<file path="config.mk">
export PLATFORM = asap7
export DESIGN_NAME = fifo_wr_arbiter
export DESIGN_NICKNAME = d
export VERILOG_FILES = /design/src/rtl/fifo_arb_pkg.sv /design/src/rtl/fifo_wr_arbiter_rr_pick.sv /design/src/rtl/fifo_wr_arbiter.sv
export SDC_FILE = /design/constraint.sdc
export NUM_CORES = 1
export LEC_CHECK = 0
export ABC_CLOCK_PERIOD_IN_PS = 1380
export BUFFER_PORTS_ARGS = -buffer_cell BUFx2_ASAP7_75t_R
export CELL_PAD_IN_SITES_DETAIL_PLACEMENT = 2
export CELL_PAD_IN_SITES_GLOBAL_PLACEMENT = 2
export CORE_MARGIN = 2
export CORE_UTILIZATION = 32
export CORNER = WC
export DETAILED_ROUTE_END_ITERATION = 12
export GPL_ROUTABILITY_DRIVEN = 1
export PLACE_DENSITY_LB_ADDON = 0.05
export SYNTH_ARGS = -nofsm -noshare
export SYNTH_HDL_FRONTEND = slang
export SYNTH_SLANG_ARGS = --single-unit
</file>
<file path="constraint.sdc">
# times in ps, capacitances in fF
create_clock -name clk -period 1380 [get_ports clk]
set_input_delay 138 -clock clk [delete_from_list [all_inputs] [get_ports clk]]
set_output_delay 138 -clock clk [all_outputs]
set_load 1 [all_outputs]
</file>
<file path="src/rtl/fifo_arb_pkg.sv">
// -----------------------------------------------------------------------------
// fifo_arb_pkg
// Shared definitions for the FIFO write-port arbiter and the FIFO instance it
// feeds: arbiter state encoding, default word width and depth, and the width
// helper for the occupancy counter.
// -----------------------------------------------------------------------------
package fifo_arb_pkg;

   typedef enum logic {
      IDLE  = 1'b0,
      BURST = 1'b1
   } arb_state_e;

   // Defaults shared with the FIFO instance so both agree on geometry.
   localparam int DEF_DATA_W     = 8;
   localparam int DEF_FIFO_DEPTH = 16;

   // The occupancy counter must represent 0..depth inclusive.
   function automatic int occ_width(input int depth);
      return $clog2(depth) + 1;
   endfunction

endpackage

</file>
<file path="src/rtl/fifo_wr_arbiter_rr_pick.sv">
// -----------------------------------------------------------------------------
// rr_pick
// Combinational round-robin picker. Finds the first asserted request at or
// after ptr_i, wrapping cyclically.
//
// Ports:
//   req_i    in   N      request vector
//   ptr_i    in   PW     round-robin start position (0..N-1)
//   valid_o  out  1      at least one request is asserted
//   idx_o    out  PW     index of the chosen requester
// -----------------------------------------------------------------------------
module rr_pick #(
   parameter int N  = 4,
   parameter int PW = $clog2(N)
) (
   input  logic [N-1:0]  req_i,
   input  logic [PW-1:0] ptr_i,
   output logic          valid_o,
   output logic [PW-1:0] idx_o
);

   logic [N-1:0] rot;
   int           pos;

   // Rotate so ptr_i lands at bit 0, take the lowest set bit, rotate back.
   // NOTE: every always_comb output gets a default first; a path that skips an
   // assignment would otherwise infer a latch.
   always_comb begin
      rot     = '0;
      pos     = 0;
      valid_o = 1'b0;
      idx_o   = '0;
      for (int i = 0; i < N; i++) begin
         rot[i] = req_i[(i + int'(ptr_i)) % N];
      end
      for (int i = N - 1; i >= 0; i--) begin
         if (rot[i]) pos = i;
      end
      valid_o = |rot;
      idx_o   = PW'((pos + int'(ptr_i)) % N);
   end

endmodule

</file>
<file path="src/rtl/fifo_wr_arbiter.sv">
// -----------------------------------------------------------------------------
// fifo_wr_arbiter
// Round-robin arbiter letting NUM_REQ producers share one FIFO write port in
// bursts of at most MAX_BURST words. Tracks FIFO occupancy itself (writes from
// W_en, reads from R_en) so it never waits on the FIFO's late Full flag.
// Arbitration takes one IDLE cycle; writes happen only in BURST.
//
// Ports:
//   clk        in   1                 rising-edge clock
//   rst        in   1                 asynchronous active-low reset
//   req        in   NUM_REQ           per-producer word valid
//   req_data   in   NUM_REQ*DATA_W    producer words, slice i = [i*DATA_W +: DATA_W]
//   gnt        out  NUM_REQ           one-hot: producer's word written this cycle
//   W_en       out  1                 FIFO write enable
//   W_data     out  DATA_W            FIFO write data (0 when W_en=0)
//   R_en       in   1                 consumer read strobe (same as to the FIFO)
//   occupancy  out  clog2(DEPTH)+1    words currently held by the FIFO
//   arb_full   out  1                 occupancy == FIFO_DEPTH
//   arb_empty  out  1                 occupancy == 0
//
// Build option: define FIFO_ARB_BURST_RESERVE_EN to grant from IDLE only when
// a full MAX_BURST of free space exists, so granted bursts never stall.
// -----------------------------------------------------------------------------
module fifo_wr_arbiter
   import fifo_arb_pkg::*;
#(
   parameter int NUM_REQ    = 4,
   parameter int DATA_W     = DEF_DATA_W,
   parameter int FIFO_DEPTH = DEF_FIFO_DEPTH,
   parameter int MAX_BURST  = 4
) (
   input  logic                                clk,
   input  logic                                rst,
   input  logic [NUM_REQ-1:0]                  req,
   input  logic [NUM_REQ*DATA_W-1:0]           req_data,
   output logic [NUM_REQ-1:0]                  gnt,
   output logic                                W_en,
   output logic [DATA_W-1:0]                   W_data,
   input  logic                                R_en,
   output logic [occ_width(FIFO_DEPTH)-1:0]    occupancy,
   output logic                                arb_full,
   output logic                                arb_empty
);

   localparam int OCC_W = occ_width(FIFO_DEPTH);
   localparam int PTR_W = $clog2(NUM_REQ);
   localparam int BCW   = $clog2(MAX_BURST + 1);

   localparam logic [OCC_W-1:0] DEPTH_C   = OCC_W'(FIFO_DEPTH);
   localparam logic [BCW-1:0]   LAST_BEAT = BCW'(MAX_BURST - 1);
   localparam logic [PTR_W-1:0] LAST_REQ  = PTR_W'(NUM_REQ - 1);

   arb_state_e       state_q, state_d;
   logic [PTR_W-1:0] owner_q, owner_d;
   logic [PTR_W-1:0] rr_ptr_q, rr_ptr_d;
   logic [BCW-1:0]   burst_cnt_q, burst_cnt_d;
   logic [OCC_W-1:0] occ_q, occ_d;

   logic             space;
   logic             grant_ok;
   logic             rd_eff;
   logic             pick_valid;
   logic [PTR_W-1:0] pick_idx;
   logic [PTR_W-1:0] owner_next;

   assign space = (occ_q < DEPTH_C);

`ifdef FIFO_ARB_BURST_RESERVE_EN
   // Free space >= MAX_BURST, rewritten to avoid an unsigned subtraction.
   localparam logic [OCC_W-1:0] RESERVE_LIMIT = OCC_W'(FIFO_DEPTH - MAX_BURST);
   assign grant_ok = (occ_q <= RESERVE_LIMIT);
`else
   assign grant_ok = space;
`endif

   // A read at zero occupancy is ignored so the counter cannot wrap.
   assign rd_eff     = R_en && (occ_q != '0);
   assign owner_next = (owner_q == LAST_REQ) ? '0 : owner_q + PTR_W'(1);

   rr_pick #(
      .N  (NUM_REQ),
      .PW (PTR_W)
   ) u_pick (
      .req_i   (req),
      .ptr_i   (rr_ptr_q),
      .valid_o (pick_valid),
      .idx_o   (pick_idx)
   );

   // Next-state and write-port outputs; gnt/W_en/W_data are combinational so a
   // word is written in the same cycle the producer presents it.
   always_comb begin
      state_d     = state_q;
      owner_d     = owner_q;
      rr_ptr_d    = rr_ptr_q;
      burst_cnt_d = burst_cnt_q;
      gnt         = '0;
      W_en        = 1'b0;
      W_data      = '0;

      unique case (state_q)
         IDLE: begin
            if (pick_valid && grant_ok) begin
               owner_d     = pick_idx;
               burst_cnt_d = '0;
               state_d     = BURST;
            end
         end

         BURST: begin
            if (req[owner_q] && space) begin
               gnt[owner_q] = 1'b1;
               W_en         = 1'b1;
               W_data       = req_data[int'(owner_q)*DATA_W +: DATA_W];
               burst_cnt_d  = burst_cnt_q + BCW'(1);
               if (burst_cnt_q == LAST_BEAT) begin
                  state_d  = IDLE;
                  rr_ptr_d = owner_next;
               end
            end else if (!req[owner_q]) begin
               state_d  = IDLE;
               rr_ptr_d = owner_next;
            end
            // req held with no space: stall, burst_cnt unchanged.
         end

         default: state_d = IDLE;
      endcase
   end

   always_comb begin
      occ_d = occ_q;
      if (W_en && !rd_eff) begin
         occ_d = occ_q + OCC_W'(1);
      end else if (!W_en && rd_eff) begin
         occ_d = occ_q - OCC_W'(1);
      end
   end

   // NOTE: state registers use non-blocking assignments so every flop samples
   // pre-edge values regardless of process ordering.
   always_ff @(posedge clk or negedge rst) begin
      if (!rst) begin
         state_q     <= IDLE;
         owner_q     <= '0;
         rr_ptr_q    <= '0;
         burst_cnt_q <= '0;
         occ_q       <= '0;
      end else begin
         state_q     <= state_d;
         owner_q     <= owner_d;
         rr_ptr_q    <= rr_ptr_d;
         burst_cnt_q <= burst_cnt_d;
         occ_q       <= occ_d;
      end
   end

   assign occupancy = occ_q;
   assign arb_full  = (occ_q == DEPTH_C);
   assign arb_empty = (occ_q == '0);

endmodule

</file>
==> metrics.md, run 1 <==
| Metric | Value |
|---|---|
| Post-Syn Instances | 172 |
| Via density | 5.98 |
| RSZ-0062 raised after global routing | no |
| Core area | 59.2 um2 |
| Main combinational cell family by area after synthesis | compound AO/OA/AOI/OAI gates |
| Die X | 11.9 um |
| CP max stage delay | 194 ps |
| Router iterations before antenna repair | 3 |
| Number of global-route vias before repair | 1769 |
| Commonest non-fill, non-tap cell in the layout | BUFx2 |
| Design area | 24.8 um2 |
| Antenna diode instance count | 0 |
| # rows | 28 |
| Root buffer cell | BUFx2 |
| WL M4 | 51 um |
| Post-CTS Setup Inserts | 0 |
| Peak VDD IR | 0.551 mV |
| Simple-Gate Fraction of Synth Area | 24.7% |
| M3 WL | 283 um |
| # DRC | 0 |
| Total GRT Usage | 5.24% |
| XOR/XNOR Fraction of Synth Area | 4.13% |
| Most frequent cells in the layout | 62 x BUFx2, 26 x AO21x1, 21 x INVx1 |
| DRT iter0 DRCs | 37 |
| Gr ovfl total | 0 |
| Port bufs | 58 |
| Leak pwr | 263 nW |
| CTS buffer count | 3 |
| Slew @ Worst Pin | 244 ps |
| Final Hold Vio Count | 0 |
| M2 WL | 230 um |
| Hold Slack | 76.9 ps |
| Detailed Place HPWL | 509 um |
| Hold_buf cts | 0 |
| Die area | 142 um2 |
| Top layer reached by signal wires | M5 |
| Final antenna-violating net count | 0 |
| Data arrival, critical path | 812 ps |
| Syn Std Cell Area | 20.1 um2 |
| FF+latch count, synth | 13 |
| Max cap viols | 0 |
| Reg clk slew, reported paths | 37 ps |
| Hold Path Class | input port to async pin |
| Number of clock sinks | 13 |
| Power Density | 3470 nW/um2 |
| # IOs | 59 |
| Tmin final | 776 ps |
| Synth area leader | DFFASRHQNx1 |
| Layout area overhead | 23.1% |
| Critical Path Stages | 11 |
| Sequential element share of the synthesized area | 24.5% |
| Crit-path slowest cell | DFFASRHQNx1 |
| Initial Util | 34.0% |
| Critical Path End Type | flop |
| Filler cells | 433 |
| Clock buffer depth | 2 |
| WS Path Type | flop to flop |
| Share of cells above drive strength 1 | 51.5% |
| Max frequency | 1290 MHz |
| Final WL | 599 um |
| CP Buf/Inv Count | 3 |
| CTS tree | done |
| Nets | 269 |
| R2R cell count | 11 |
| Worst skew pair latency | 61 ps |
| Startpoint types | flop |
| Largest net degree at the start of global routing | 24 |
| Compound-Gate Fraction of Synth Area | 29.5% |
| Synth warn | 1 |
| Adder-cell share of the synthesized area | 2.03% |
| Outcome | finished, final reports clean |
| Share of Yosys cell area claimed by the top area cell type | 24.5% |
| Setup_tns | 0 ps |
| CP Data Required Time | 1416 ps |
| Final core occ | 41.8% |
| Wire length per cell | 2.12 um |
| Top post-synthesis cells by area | DFFASRHQNx1 24%, AO21x1 11%, AND2x2 8.3%, OA211x2 5.8%, INVx1 4.6% |
| Synth cell types | 33 |
| Slew Viols, Final | 0 |
| Worst slew margin | 23.8% |
| Max H-tree Level | 1 |
| PostCTS Resize Cnt | 0 |
| Cell area after placement | 24.5 um2 |
| CP cell instances | INVx2, AO21x1, AO22x2, NAND2x2, INVx1, FAx1, FAx1, INVx1, OR3x1, OA21x2, XNOR2x1 |
| Crit-path leading delay family | flip-flops |
| Crit Path Max Fanout | 23 |
| Final setup violation count | 0 |
| Routability cong. | 0.541 |
| Clock Skew | 4.86 ps |
| Global-route wire length before repair | 938 um |
| Vias | 1691 |
| Chip height | 11.9 um |
| Syn Area/Cell | 0.117 um2 |
| Final period util | 56.2% |
-- flip-flops by register name (all words and copies together), names as in the netlist --
| name | flops |
|---|---|
| occupancy | 5 |
| state_q | 1 |
| owner_q | 2 |
| rr_ptr_q | 2 |
| burst_cnt_q | 3 |
-- power breakdown --
| part | internal [mW] | leakage [nW] | switching [mW] |
|---|---|---|---|
| sequential | 0.0149 | 31.5 | 0.00785 |
| combinational | 0.0313 | 228 | 0.0265 |
| clock | 0.00228 | 3.77 | 0.00279 |
-- worst register-to-register path: stages (launching register included) --
cell and delay [ps]:
DFFASRHQNx1 194, INVx2 104, AO21x1 61, AO22x2 76
NAND2x2 52, INVx1 28, FAx1 63, FAx1 58
INVx1 23, OR3x1 26, OA21x2 35, XNOR2x1 32
-- layer usage --
metal	vias up	track usage (%)
M7	-	0
M2	921	11.0
M3	76	10.4
M6	0	0
M4	32	1.89
M1	662	-
M5	0	2.20
-- cell usage after synthesis --
master and number:
BUFx2 11, TIEHIx1 1, AND5x1 1, AND3x1 9
INVx2 1, AO22x1 1, XOR2x2 1, INVx1 21
XNOR2x1 2, XNOR2x2 2, OAI21x1 4, BUFx3 1
AND5x2 1, AO21x1 26, NAND2x1 5, OA22x2 2
AND4x1 1, OR3x1 3, AND2x2 19, NAND2x2 1
OA211x2 10, AOI21x1 2, OA21x2 8, BUFx6f 6
OAI22x1 2, BUFx12f 1, AO22x2 1, FAx1 2
OR4x1 2, NOR2x1 2, DFFASRHQNx1 13, OR2x2 9
AO32x1 1
-- logic make-up after synthesis --
group / after synthesis
AOI/OAI and AO/OA: 57
and+or+nand+nor: 53
buffers and inverters: 41
DFF: 13
xor gates and xnor gates: 5
adders and majority gates: 2
other: 1
-- path summary, 6_finish.rpt --
path / end / slack [ps] / start
hold reg to reg: burst_cnt_q[2]$_DFFE_PN0P_ / 85 / burst_cnt_q[2]$_DFFE_PN0P_
setup / recovery: occupancy[3]$_DFFE_PN0P_ / 604 / owner_q[1]$_DFFE_PN0P_
hold / removal: rr_ptr_q[0]$_DFFE_PN0P_ / 77 / rst
setup reg to reg: occupancy[3]$_DFFE_PN0P_ / 604 / owner_q[1]$_DFFE_PN0P_
max in group asynchronous: owner_q[0]$_DFFE_PN0P_ / 1275 / rst
min in group clk: burst_cnt_q[2]$_DFFE_PN0P_ / 85 / burst_cnt_q[2]$_DFFE_PN0P_
-- stage by stage --
stage / power (mW) / setup WS (ps) / cells
2_1_floorplan: 0.0769 / 792 / 184
3_3_place_gp: 0.0806 / 633 / 279
3_5_place_dp: 0.0818 / 600 / 279
4_1_cts: 0.0871 / 599 / 283
5_1_grt: 0.0908 / 568 / 283
6_report: 0.0859 / 604 / 283
-- area by class of cell --
cell class | count | area (um2) | share of cell area [%]
Inverter | 22 | 0.977 | 3.94
Sequential cell | 13 | 4.93 | 19.9
Tap cell | 56 | 1.63 | 6.59
Timing Repair Buffer | 58 | 4.23 | 17.1
Tie cell | 13 | 0.569 | 2.30
Multi-Input combinational cell | 117 | 12.1 | 49.0
Clock buffer | 4 | 0.292 | 1.18
Note: power is estimated with default switching activity, not from simulation.
==> run 2, diff against run 1 <==
--- a/config.mk
+++ b/config.mk
@@ -5,12 +5,13 @@
 export SDC_FILE = /design/constraint.sdc
 export NUM_CORES = 1
 export LEC_CHECK = 0
-export ABC_CLOCK_PERIOD_IN_PS = 1380
+export ABC_AREA = 1
+export ABC_CLOCK_PERIOD_IN_PS = 700
 export BUFFER_PORTS_ARGS = -buffer_cell BUFx2_ASAP7_75t_R
 export CELL_PAD_IN_SITES_DETAIL_PLACEMENT = 2
 export CELL_PAD_IN_SITES_GLOBAL_PLACEMENT = 2
 export CORE_MARGIN = 2
-export CORE_UTILIZATION = 32
+export CORE_UTILIZATION = 28
 export CORNER = WC
 export DETAILED_ROUTE_END_ITERATION = 12
 export GPL_ROUTABILITY_DRIVEN = 1
==> constraint.sdc (replaced) <==
# times in ps, capacitances in fF
create_clock -name clk -period 700 [get_ports clk]
set_input_delay 70 -clock clk [delete_from_list [all_inputs] [get_ports clk]]
set_output_delay 70 -clock clk [all_outputs]
set_load 1 [all_outputs]
==> metrics.md, run 2 <==
| Metric | Value |
|---|---|
| Critical Path End Type | flop |
| RSZ-0062 raised after global routing | no |
| Final Hold Vio Count | 0 (unchanged) |
| Final WL | 587 um (-2.0%) |
| Leak pwr | 290 nW (+10%) |
| Detailed Place HPWL | 508 um (-0.37%) |
| Slew Viols, Final | 0 (unchanged) |
| Router iterations before antenna repair | 2 (-1) |
| Most frequent cells after synthesis | 23 x INVx1, 16 x AO22x1, 16 x NAND2x1, 16 x NOR2x1 |
| Clock buffer depth | 2 (unchanged) |
| Worst slew margin | 29.0% (+5.2 points) |
| CP cell instances | AND2x2, AOI22x1, NAND2x1, NAND2x1, NOR2x2, NAND2x2, INVx1, FAx1, FAx1, NAND2x1, NAND2x1, INVx1, OAI21x1, NAND2x1 |
| Crit-path slowest cell | DFFASRHQNx1 |
| Final antenna-violating net count | 0 (unchanged) |
| Reg clk slew, reported paths | 41 ps (+4 ps) |
| Commonest non-fill, non-tap cell in the layout | BUFx2 |
| Top post-synthesis cells by area | DFFASRHQNx1 23%, AO22x1 9.7%, NAND2x1 6.4%, NOR2x1 6.4%, OA21x2 6.1% |
| Routability cong. | 0.539 (-0.33%) |
| Die X | 12.8 um (+7.4%) |
| CP most frequent cell | NAND2x1 |
| Layout area overhead | 29.6% |
| Post-CTS Setup Inserts | 0 (unchanged) |
| Antenna diode instance count | 0 (unchanged) |
| Chip height | 12.8 um (+7.4%) |
| Max frequency | 1590 MHz (+24%) |
| CP Buf/Inv Count | 2 (-1) |
| Hold Path Class | input port to async pin |
| Nets | 289 (+7.4%) |
| CP Data Required Time | 734 ps (-682 ps) |
| Max cap viols | 0 (unchanged) |
| Share of cells above drive strength 1 | 46.6% (-5.0 points) |
| Gr ovfl total | 0 (unchanged) |
| Global-route wire length before repair | 943 um (+0.53%) |
| Number of global-route vias before repair | 1783 (+0.79%) |
| FF/Latch Area | 4.93 um2 (unchanged) |
| Crit Path Max Fanout | 10 (-57%) |
| Root buffer cell | BUFx2 |
| Final period util | 89.7% (+33 points) |
| Hold_buf cts | 0 (unchanged) |
| Core area | 75.6 um2 (+28%) |
| CP max stage delay | 136 ps (-58 ps) |
| Final core occ | 37.3% (-4.6 points) |
| DRT iter0 DRCs | 29 (-22%) |
| Synth area leader | DFFASRHQNx1 |
| Die area | 164 um2 (+15%) |
| Synth cell types | 33 (unchanged) |
| Total GRT Usage | 4.45% (-0.78 points) |
| Synth warn | 1 (unchanged) |
| # rows | 32 (+14%) |
| # DRC | 0 (unchanged) |
| Most frequent cells in the layout | 66 x BUFx2, 23 x INVx1, 16 x NOR2x1, 16 x NAND2x1, 16 x AO22x1 |
| Wire length per cell | 1.89 um (-11%) |
| Number of clock sinks | 13 (unchanged) |
| Largest net degree at the start of global routing | 20 (-17%) |
| Data arrival, critical path | 662 ps (-150 ps) |
| Outcome | finished, final reports clean |
| Syn Area/Cell | 0.124 um2 (+5.6%) |
| Power Density | 7700 nW/um2 (+120%) |
| Initial Util | 28.8% (-5.2 points) |
| Tmin final | 628 ps (-148 ps) |
| CTS tree | done |
| FF+latch count, synth | 13 (unchanged) |
| Share of Yosys cell area claimed by the top area cell type | 22.7% (-1.8 points) |
| Sequential element share of the synthesized area | 22.7% (-1.8 points) |
| Vias | 1759 (+4.0%) |
| Syn Std Cell Area | 21.7 um2 (+8.0%) |
| Count leader, synth | INVx1 |
| Footprint of the multi-input gates | 14.6 um2 (+20%) |
| CTS buffer count | 3 (unchanged) |
| Post-Syn Instances | 176 (+2.3%) |
| Worst skew pair latency | 63 ps (about the same) |
| WS Path Type | flop to flop |
| Via density | 5.66 (-5.3%) |
| Slew @ Worst Pin | 227 ps (-16.7 ps) |
| Clock Skew | 6.07 ps (+1.21 ps) |
| Max FFs per register | 5 (unchanged) |
| Async S/R FF share, synth | 100% (unchanged) |
| Peak VDD IR | 1.25 mV (+130%) |
| Primary flip-flop cell chosen by synthesis mapping | DFFASRHQNx1 |
| Final setup violation count | 0 (unchanged) |
| Crit-path leading delay family | simple AND/OR/NAND/NOR gates |
| # IOs | 59 (unchanged) |
| Startpoint types | flop |
| Port bufs | 58 (unchanged) |
| PostCTS Resize Cnt | 0 (unchanged) |
| Setup_tns | 0 ps (unchanged) |
| Max H-tree Level | 1 (unchanged) |
| Filler cells | 509 (+18%) |
==> run 2: changes by cell type after synthesis, moves of 6 or more <==
| cell | delta |
|---|---|
| OAI21x1 | +6 |
| OA211x2 | -10 |
| AO22x1 | +15 |
| OR2x2 | -9 |
| AO21x1 | -23 |
| AOI21x1 | +7 |
| NOR2x1 | +14 |
| AND2x2 | -7 |
| NAND2x1 | +11 |
| BUFx2 | -8 |
| AND3x1 | -7 |
==> run 2: per-stage QoR <==
step / worst slack [ps] / instances / power, mW / hold slack (ps) / instance area (um2)
2_1_floorplan: 117 / 188 / 0.186 / 41.8 / 22.3
3_3_place_gp: 85.2 / 307 / 0.206 / 88.7 / 27.7
3_5_place_dp: 73.0 / 307 / 0.206 / 88.7 / 27.7
4_1_cts: 65.0 / 311 / 0.221 / 8.35 / 28.2
5_1_grt: 40.3 / 311 / 0.230 / 8.05 / 28.2
6_report: 72.4 / 311 / 0.217 / 8.06 / 28.2
==> run 2: path summary, 6_finish.rpt <==
kind / from / slack, ps / to / cells after the start
worst max register to register: owner_q[0]$_DFFE_PN0P_ / 72 / occupancy[3]$_DFFE_PN0P_ / 14
worst min register to register: burst_cnt_q[2]$_DFFE_PN0P_ / 93 / burst_cnt_q[2]$_DFFE_PN0P_ / 1
worst max-delay path: owner_q[0]$_DFFE_PN0P_ / 72 / occupancy[3]$_DFFE_PN0P_ / 14
min in group clk: req[0] / 77 / state_q$_DFF_PN0_ / 4
worst min-delay path: rst / 8 / burst_cnt_q[2]$_DFFE_PN0P_ / 1
max in group asynchronous: rst / 662 / occupancy[1]$_DFFE_PN0P_ / 1
==> run 2: final cells by class <==
cell class | instances | area share, %
Sequential cell | 13 | 17.5
Clock buffer | 4 | 1.50
Tie cell | 13 | 2.02
Timing Repair Buffer | 63 | 16.3
Tap cell | 64 | 6.63
Inverter | 26 | 4.24
Multi-Input combinational cell | 128 | 51.8
==> run 2: logic make-up after synthesis <==
kind of cell    after synthesis  share of synthesized area, %
xor+xnor                      7                          5.16
simple gates                 63                          29.8
fa+ha+maj                     2                          1.88
buf+inv                      34                          9.99
compound gates               56                          30.3
other cells                   1                         0.201
flops                        13                          22.7
==> run 2: per-layer routing <==
layer | routed length [um] | vias to the layer above | share of wire, % | GRT usage, %
M7 | 0 | - | 0 | 0
M6 | 0 | 0 | 0 | 0
M5 | 50 | 2 | 8.5 | 1.96
M4 | 50 | 40 | 8.5 | 1.74
M3 | 246 | 75 | 42 | 8.13
M2 | 239 | 941 | 41 | 9.96
M1 | - | 701 | - | -
==> run 2: where the power goes <==
group	leakage, nW	total [mW]	internal [mW]	switching (mW)
combinational	252	0.156	0.0729	0.0829
clock	7.07	0.0140	0.00809	0.00591
sequential	31.1	0.0469	0.0308	0.0160
total	290	0.217	0.112	0.105
==> run 3, diff against run 2 <==
--- a/config.mk
+++ b/config.mk
@@ -5,13 +5,12 @@
 export SDC_FILE = /design/constraint.sdc
 export NUM_CORES = 1
 export LEC_CHECK = 0
-export ABC_AREA = 1
 export ABC_CLOCK_PERIOD_IN_PS = 700
 export BUFFER_PORTS_ARGS = -buffer_cell BUFx2_ASAP7_75t_R
 export CELL_PAD_IN_SITES_DETAIL_PLACEMENT = 2
 export CELL_PAD_IN_SITES_GLOBAL_PLACEMENT = 2
 export CORE_MARGIN = 2
-export CORE_UTILIZATION = 28
+export CORE_UTILIZATION = 27
 export CORNER = WC
 export DETAILED_ROUTE_END_ITERATION = 12
 export GPL_ROUTABILITY_DRIVEN = 1
==> metrics.md, run 3 (synthesized netlist as in run 1, its figures left out) <==
| Metric | Value |
|---|---|
| # IOs | 59 (unchanged) |
| Router iterations before antenna repair | 2 (unchanged) |
| Outcome | finished, final reports clean |
| R2R setup slack | 129 ps (+57 ps) |
| DRT iter0 DRCs | 11 (-62%) |
| Worst Setup Slack, final | 129 ps (+56.9 ps) |
| Max cap viols | 0 (unchanged) |
| Data arrival, critical path | 610 ps (-52 ps) |
| Final antenna-violating net count | 0 (unchanged) |
| Leak pwr | 268 nW (-7.6%) |
| RSZ-0062 raised after global routing | no |
| Clock power frac | 6.1% (-0.4 points) |
| Hold_buf cts | 0 (unchanged) |
| Max H-tree Level | 1 (unchanged) |
| Peak VDD IR | 1.49 mV (+19%) |
| Die X | 12.6 um (-1.4%) |
| Max frequency | 1750 MHz (+10%) |
| Hold Path Class | input port to async pin |
| P_sw | 74.8 uW (-29%) |
| Gr ovfl total | 0 (unchanged) |
| Layout area overhead | 25.4% |
| # DRC | 0 (unchanged) |
| Vias | 1699 (-3.4%) |
| M3 usage | 8.72% (+0.59 points) |
| Non-filler cells, final | 293 (-5.8%) |
| Flop pwr share | 22.9% (+1.3 points) |
| Hold Slack | 5.77 ps (-2.29 ps) |
| Final Hold Vio Count | 0 (unchanged) |
| Critical Path End Type | flop |
| Wire length per cell | 2.10 um (+11%) |
| Routability cong. | 0.549 (+1.9%) |
| Nets | 273 (-5.5%) |
| Final WL | 615 um (+4.8%) |
| Die area | 160 um2 (-2.8%) |
| Slew @ Worst Pin | 123 ps (-104 ps) |
| Final period util | 81.5% (-8.1 points) |
| Switching Share | 43.5% (-4.8 points) |
| Worst slew margin | 61.5% (+33 points) |
| Core area | 71.4 um2 (-5.5%) |
| Reg clk slew, reported paths | 40 ps (about the same) |
| Setup_tns | 0 ps (unchanged) |
| Setup Slack @ Placement | 128 ps (+54.8 ps) |
| CTS buffer count | 3 (unchanged) |
| Crit Path Max Fanout | 11 (+1) |
| Initial Util | 28.2% (-0.59 points) |
| Number of clock sinks | 13 (unchanged) |
| Worst skew pair latency | 63 ps (about the same) |
| Combinational power share | 70.9% (-1.0 points) |
| Clock Skew | 5.15 ps (-0.915 ps) |
| Final setup violation count | 0 (unchanged) |
| Port bufs | 58 (unchanged) |
| Layer with the highest usage | M2 |
| Power Internal | 96.8 uW (-13%) |
| Tmin final | 571 ps (-56.9 ps) |
| Clock buffer depth | 2 (unchanged) |
| Via density | 5.80 (+2.5%) |
| Slew Viols, Final | 0 (unchanged) |
| Global-route wire length before repair | 975 um (+3.4%) |
| # rows | 31 (-3.1%) |
| Largest net degree at the start of global routing | 21 (+5.0%) |
| Commonest non-fill, non-tap cell in the layout | BUFx2 |
| Post-CTS Setup Inserts | 0 (unchanged) |
| Cells after DPL | 289 (-5.9%) |
| PostCTS Resize Cnt | 0 (unchanged) |
| Root buffer cell | BUFx2 |
| Max FFs per register | 5 (unchanged) |
| Grt M4 use | 1.84% (+0.10 points) |
| Detailed Place HPWL | 512 um (+0.95%) |
| Most frequent cells in the layout | 66 x BUFx2, 26 x AO21x1, 21 x INVx1 |
| Chip height | 12.6 um (-1.4%) |
| CTS tree | done |
| CP Data Required Time | 739 ps (+5 ps) |
| Number of global-route vias before repair | 1744 (-2.2%) |
| Antenna diode instance count | 0 (unchanged) |
| Startpoint types | flop |
| Total GRT Usage | 4.65% (+0.20 points) |
| M2 Resource Use GR | 10.3% (+0.36 points) |
| Power Density | 6810 nW/um2 (-12%) |
| WS Path Type | flop to flop |
| Share of cells above drive strength 1 | 52.4% (+5.8 points) |
[run 3: metal layers]
metal	vias to the layer above	routed length (um)
M6	0	0
M2	920	261
M5	0	33
M7	-	0
M1	669	-
M3	82	269
M4	28	50
[run 3: power by group through the flow]
stage          combinational, mW  sequential, mW  clock [mW]
2_1_floorplan              0.114          0.0378           0
3_3_place_gp               0.122          0.0397           0
3_5_place_dp               0.123          0.0401           0
4_1_cts                    0.124          0.0396      0.0107
5_1_grt                    0.131          0.0403      0.0112
6_report                   0.122          0.0394      0.0105
[run 3: path summary, 6_finish.rpt]
kind                       cells past startpoint                  startpoint                         end
max in group asynchronous                      1                         rst     rr_ptr_q[0]$_DFFE_PN0P_
max                                           11      owner_q[0]$_DFFE_PN0P_    occupancy[3]$_DFFE_PN0P_
min reg2reg                                    1  burst_cnt_q[2]$_DFFE_PN0P_  burst_cnt_q[2]$_DFFE_PN0P_
max reg2reg                                   11      owner_q[0]$_DFFE_PN0P_    occupancy[3]$_DFFE_PN0P_
min                                            1                         rst    occupancy[1]$_DFFE_PN0P_
min in group clk                               4                      req[1]      owner_q[1]$_DFFE_PN0P_
[run 3: critical path, stage by stage (launching register included)]
cell and delay (ps):
DFFASRHQNx1 99, INVx1 69, AND3x1 68, AO22x2 48, NAND2x2 20, INVx1 22, FAx1 46, FAx1 57
INVx1 24, OR3x1 44, OA21x2 30, XNOR2x1 18
[run 3: area by class of cell]
class | count | area, um2
Fill cell | 477 | 46.2
Sequential cell | 13 | 4.93
Clock buffer | 4 | 0.292
Inverter | 22 | 0.977
Multi-Input combinational cell | 117 | 12.1
Timing Repair Buffer | 62 | 4.52
Tie cell | 13 | 0.569
Tap cell | 62 | 1.81
[run 3: per-stage QoR]
stage,utilization (%),power [mW],area [um2]
6_report,35.3,0.172,25.2
5_1_grt,35.3,0.182,25.2
4_1_cts,35.3,0.174,25.2
3_5_place_dp,34.9,0.164,24.9
3_3_place_gp,34.9,0.161,24.9
2_1_floorplan,-,0.151,20.6
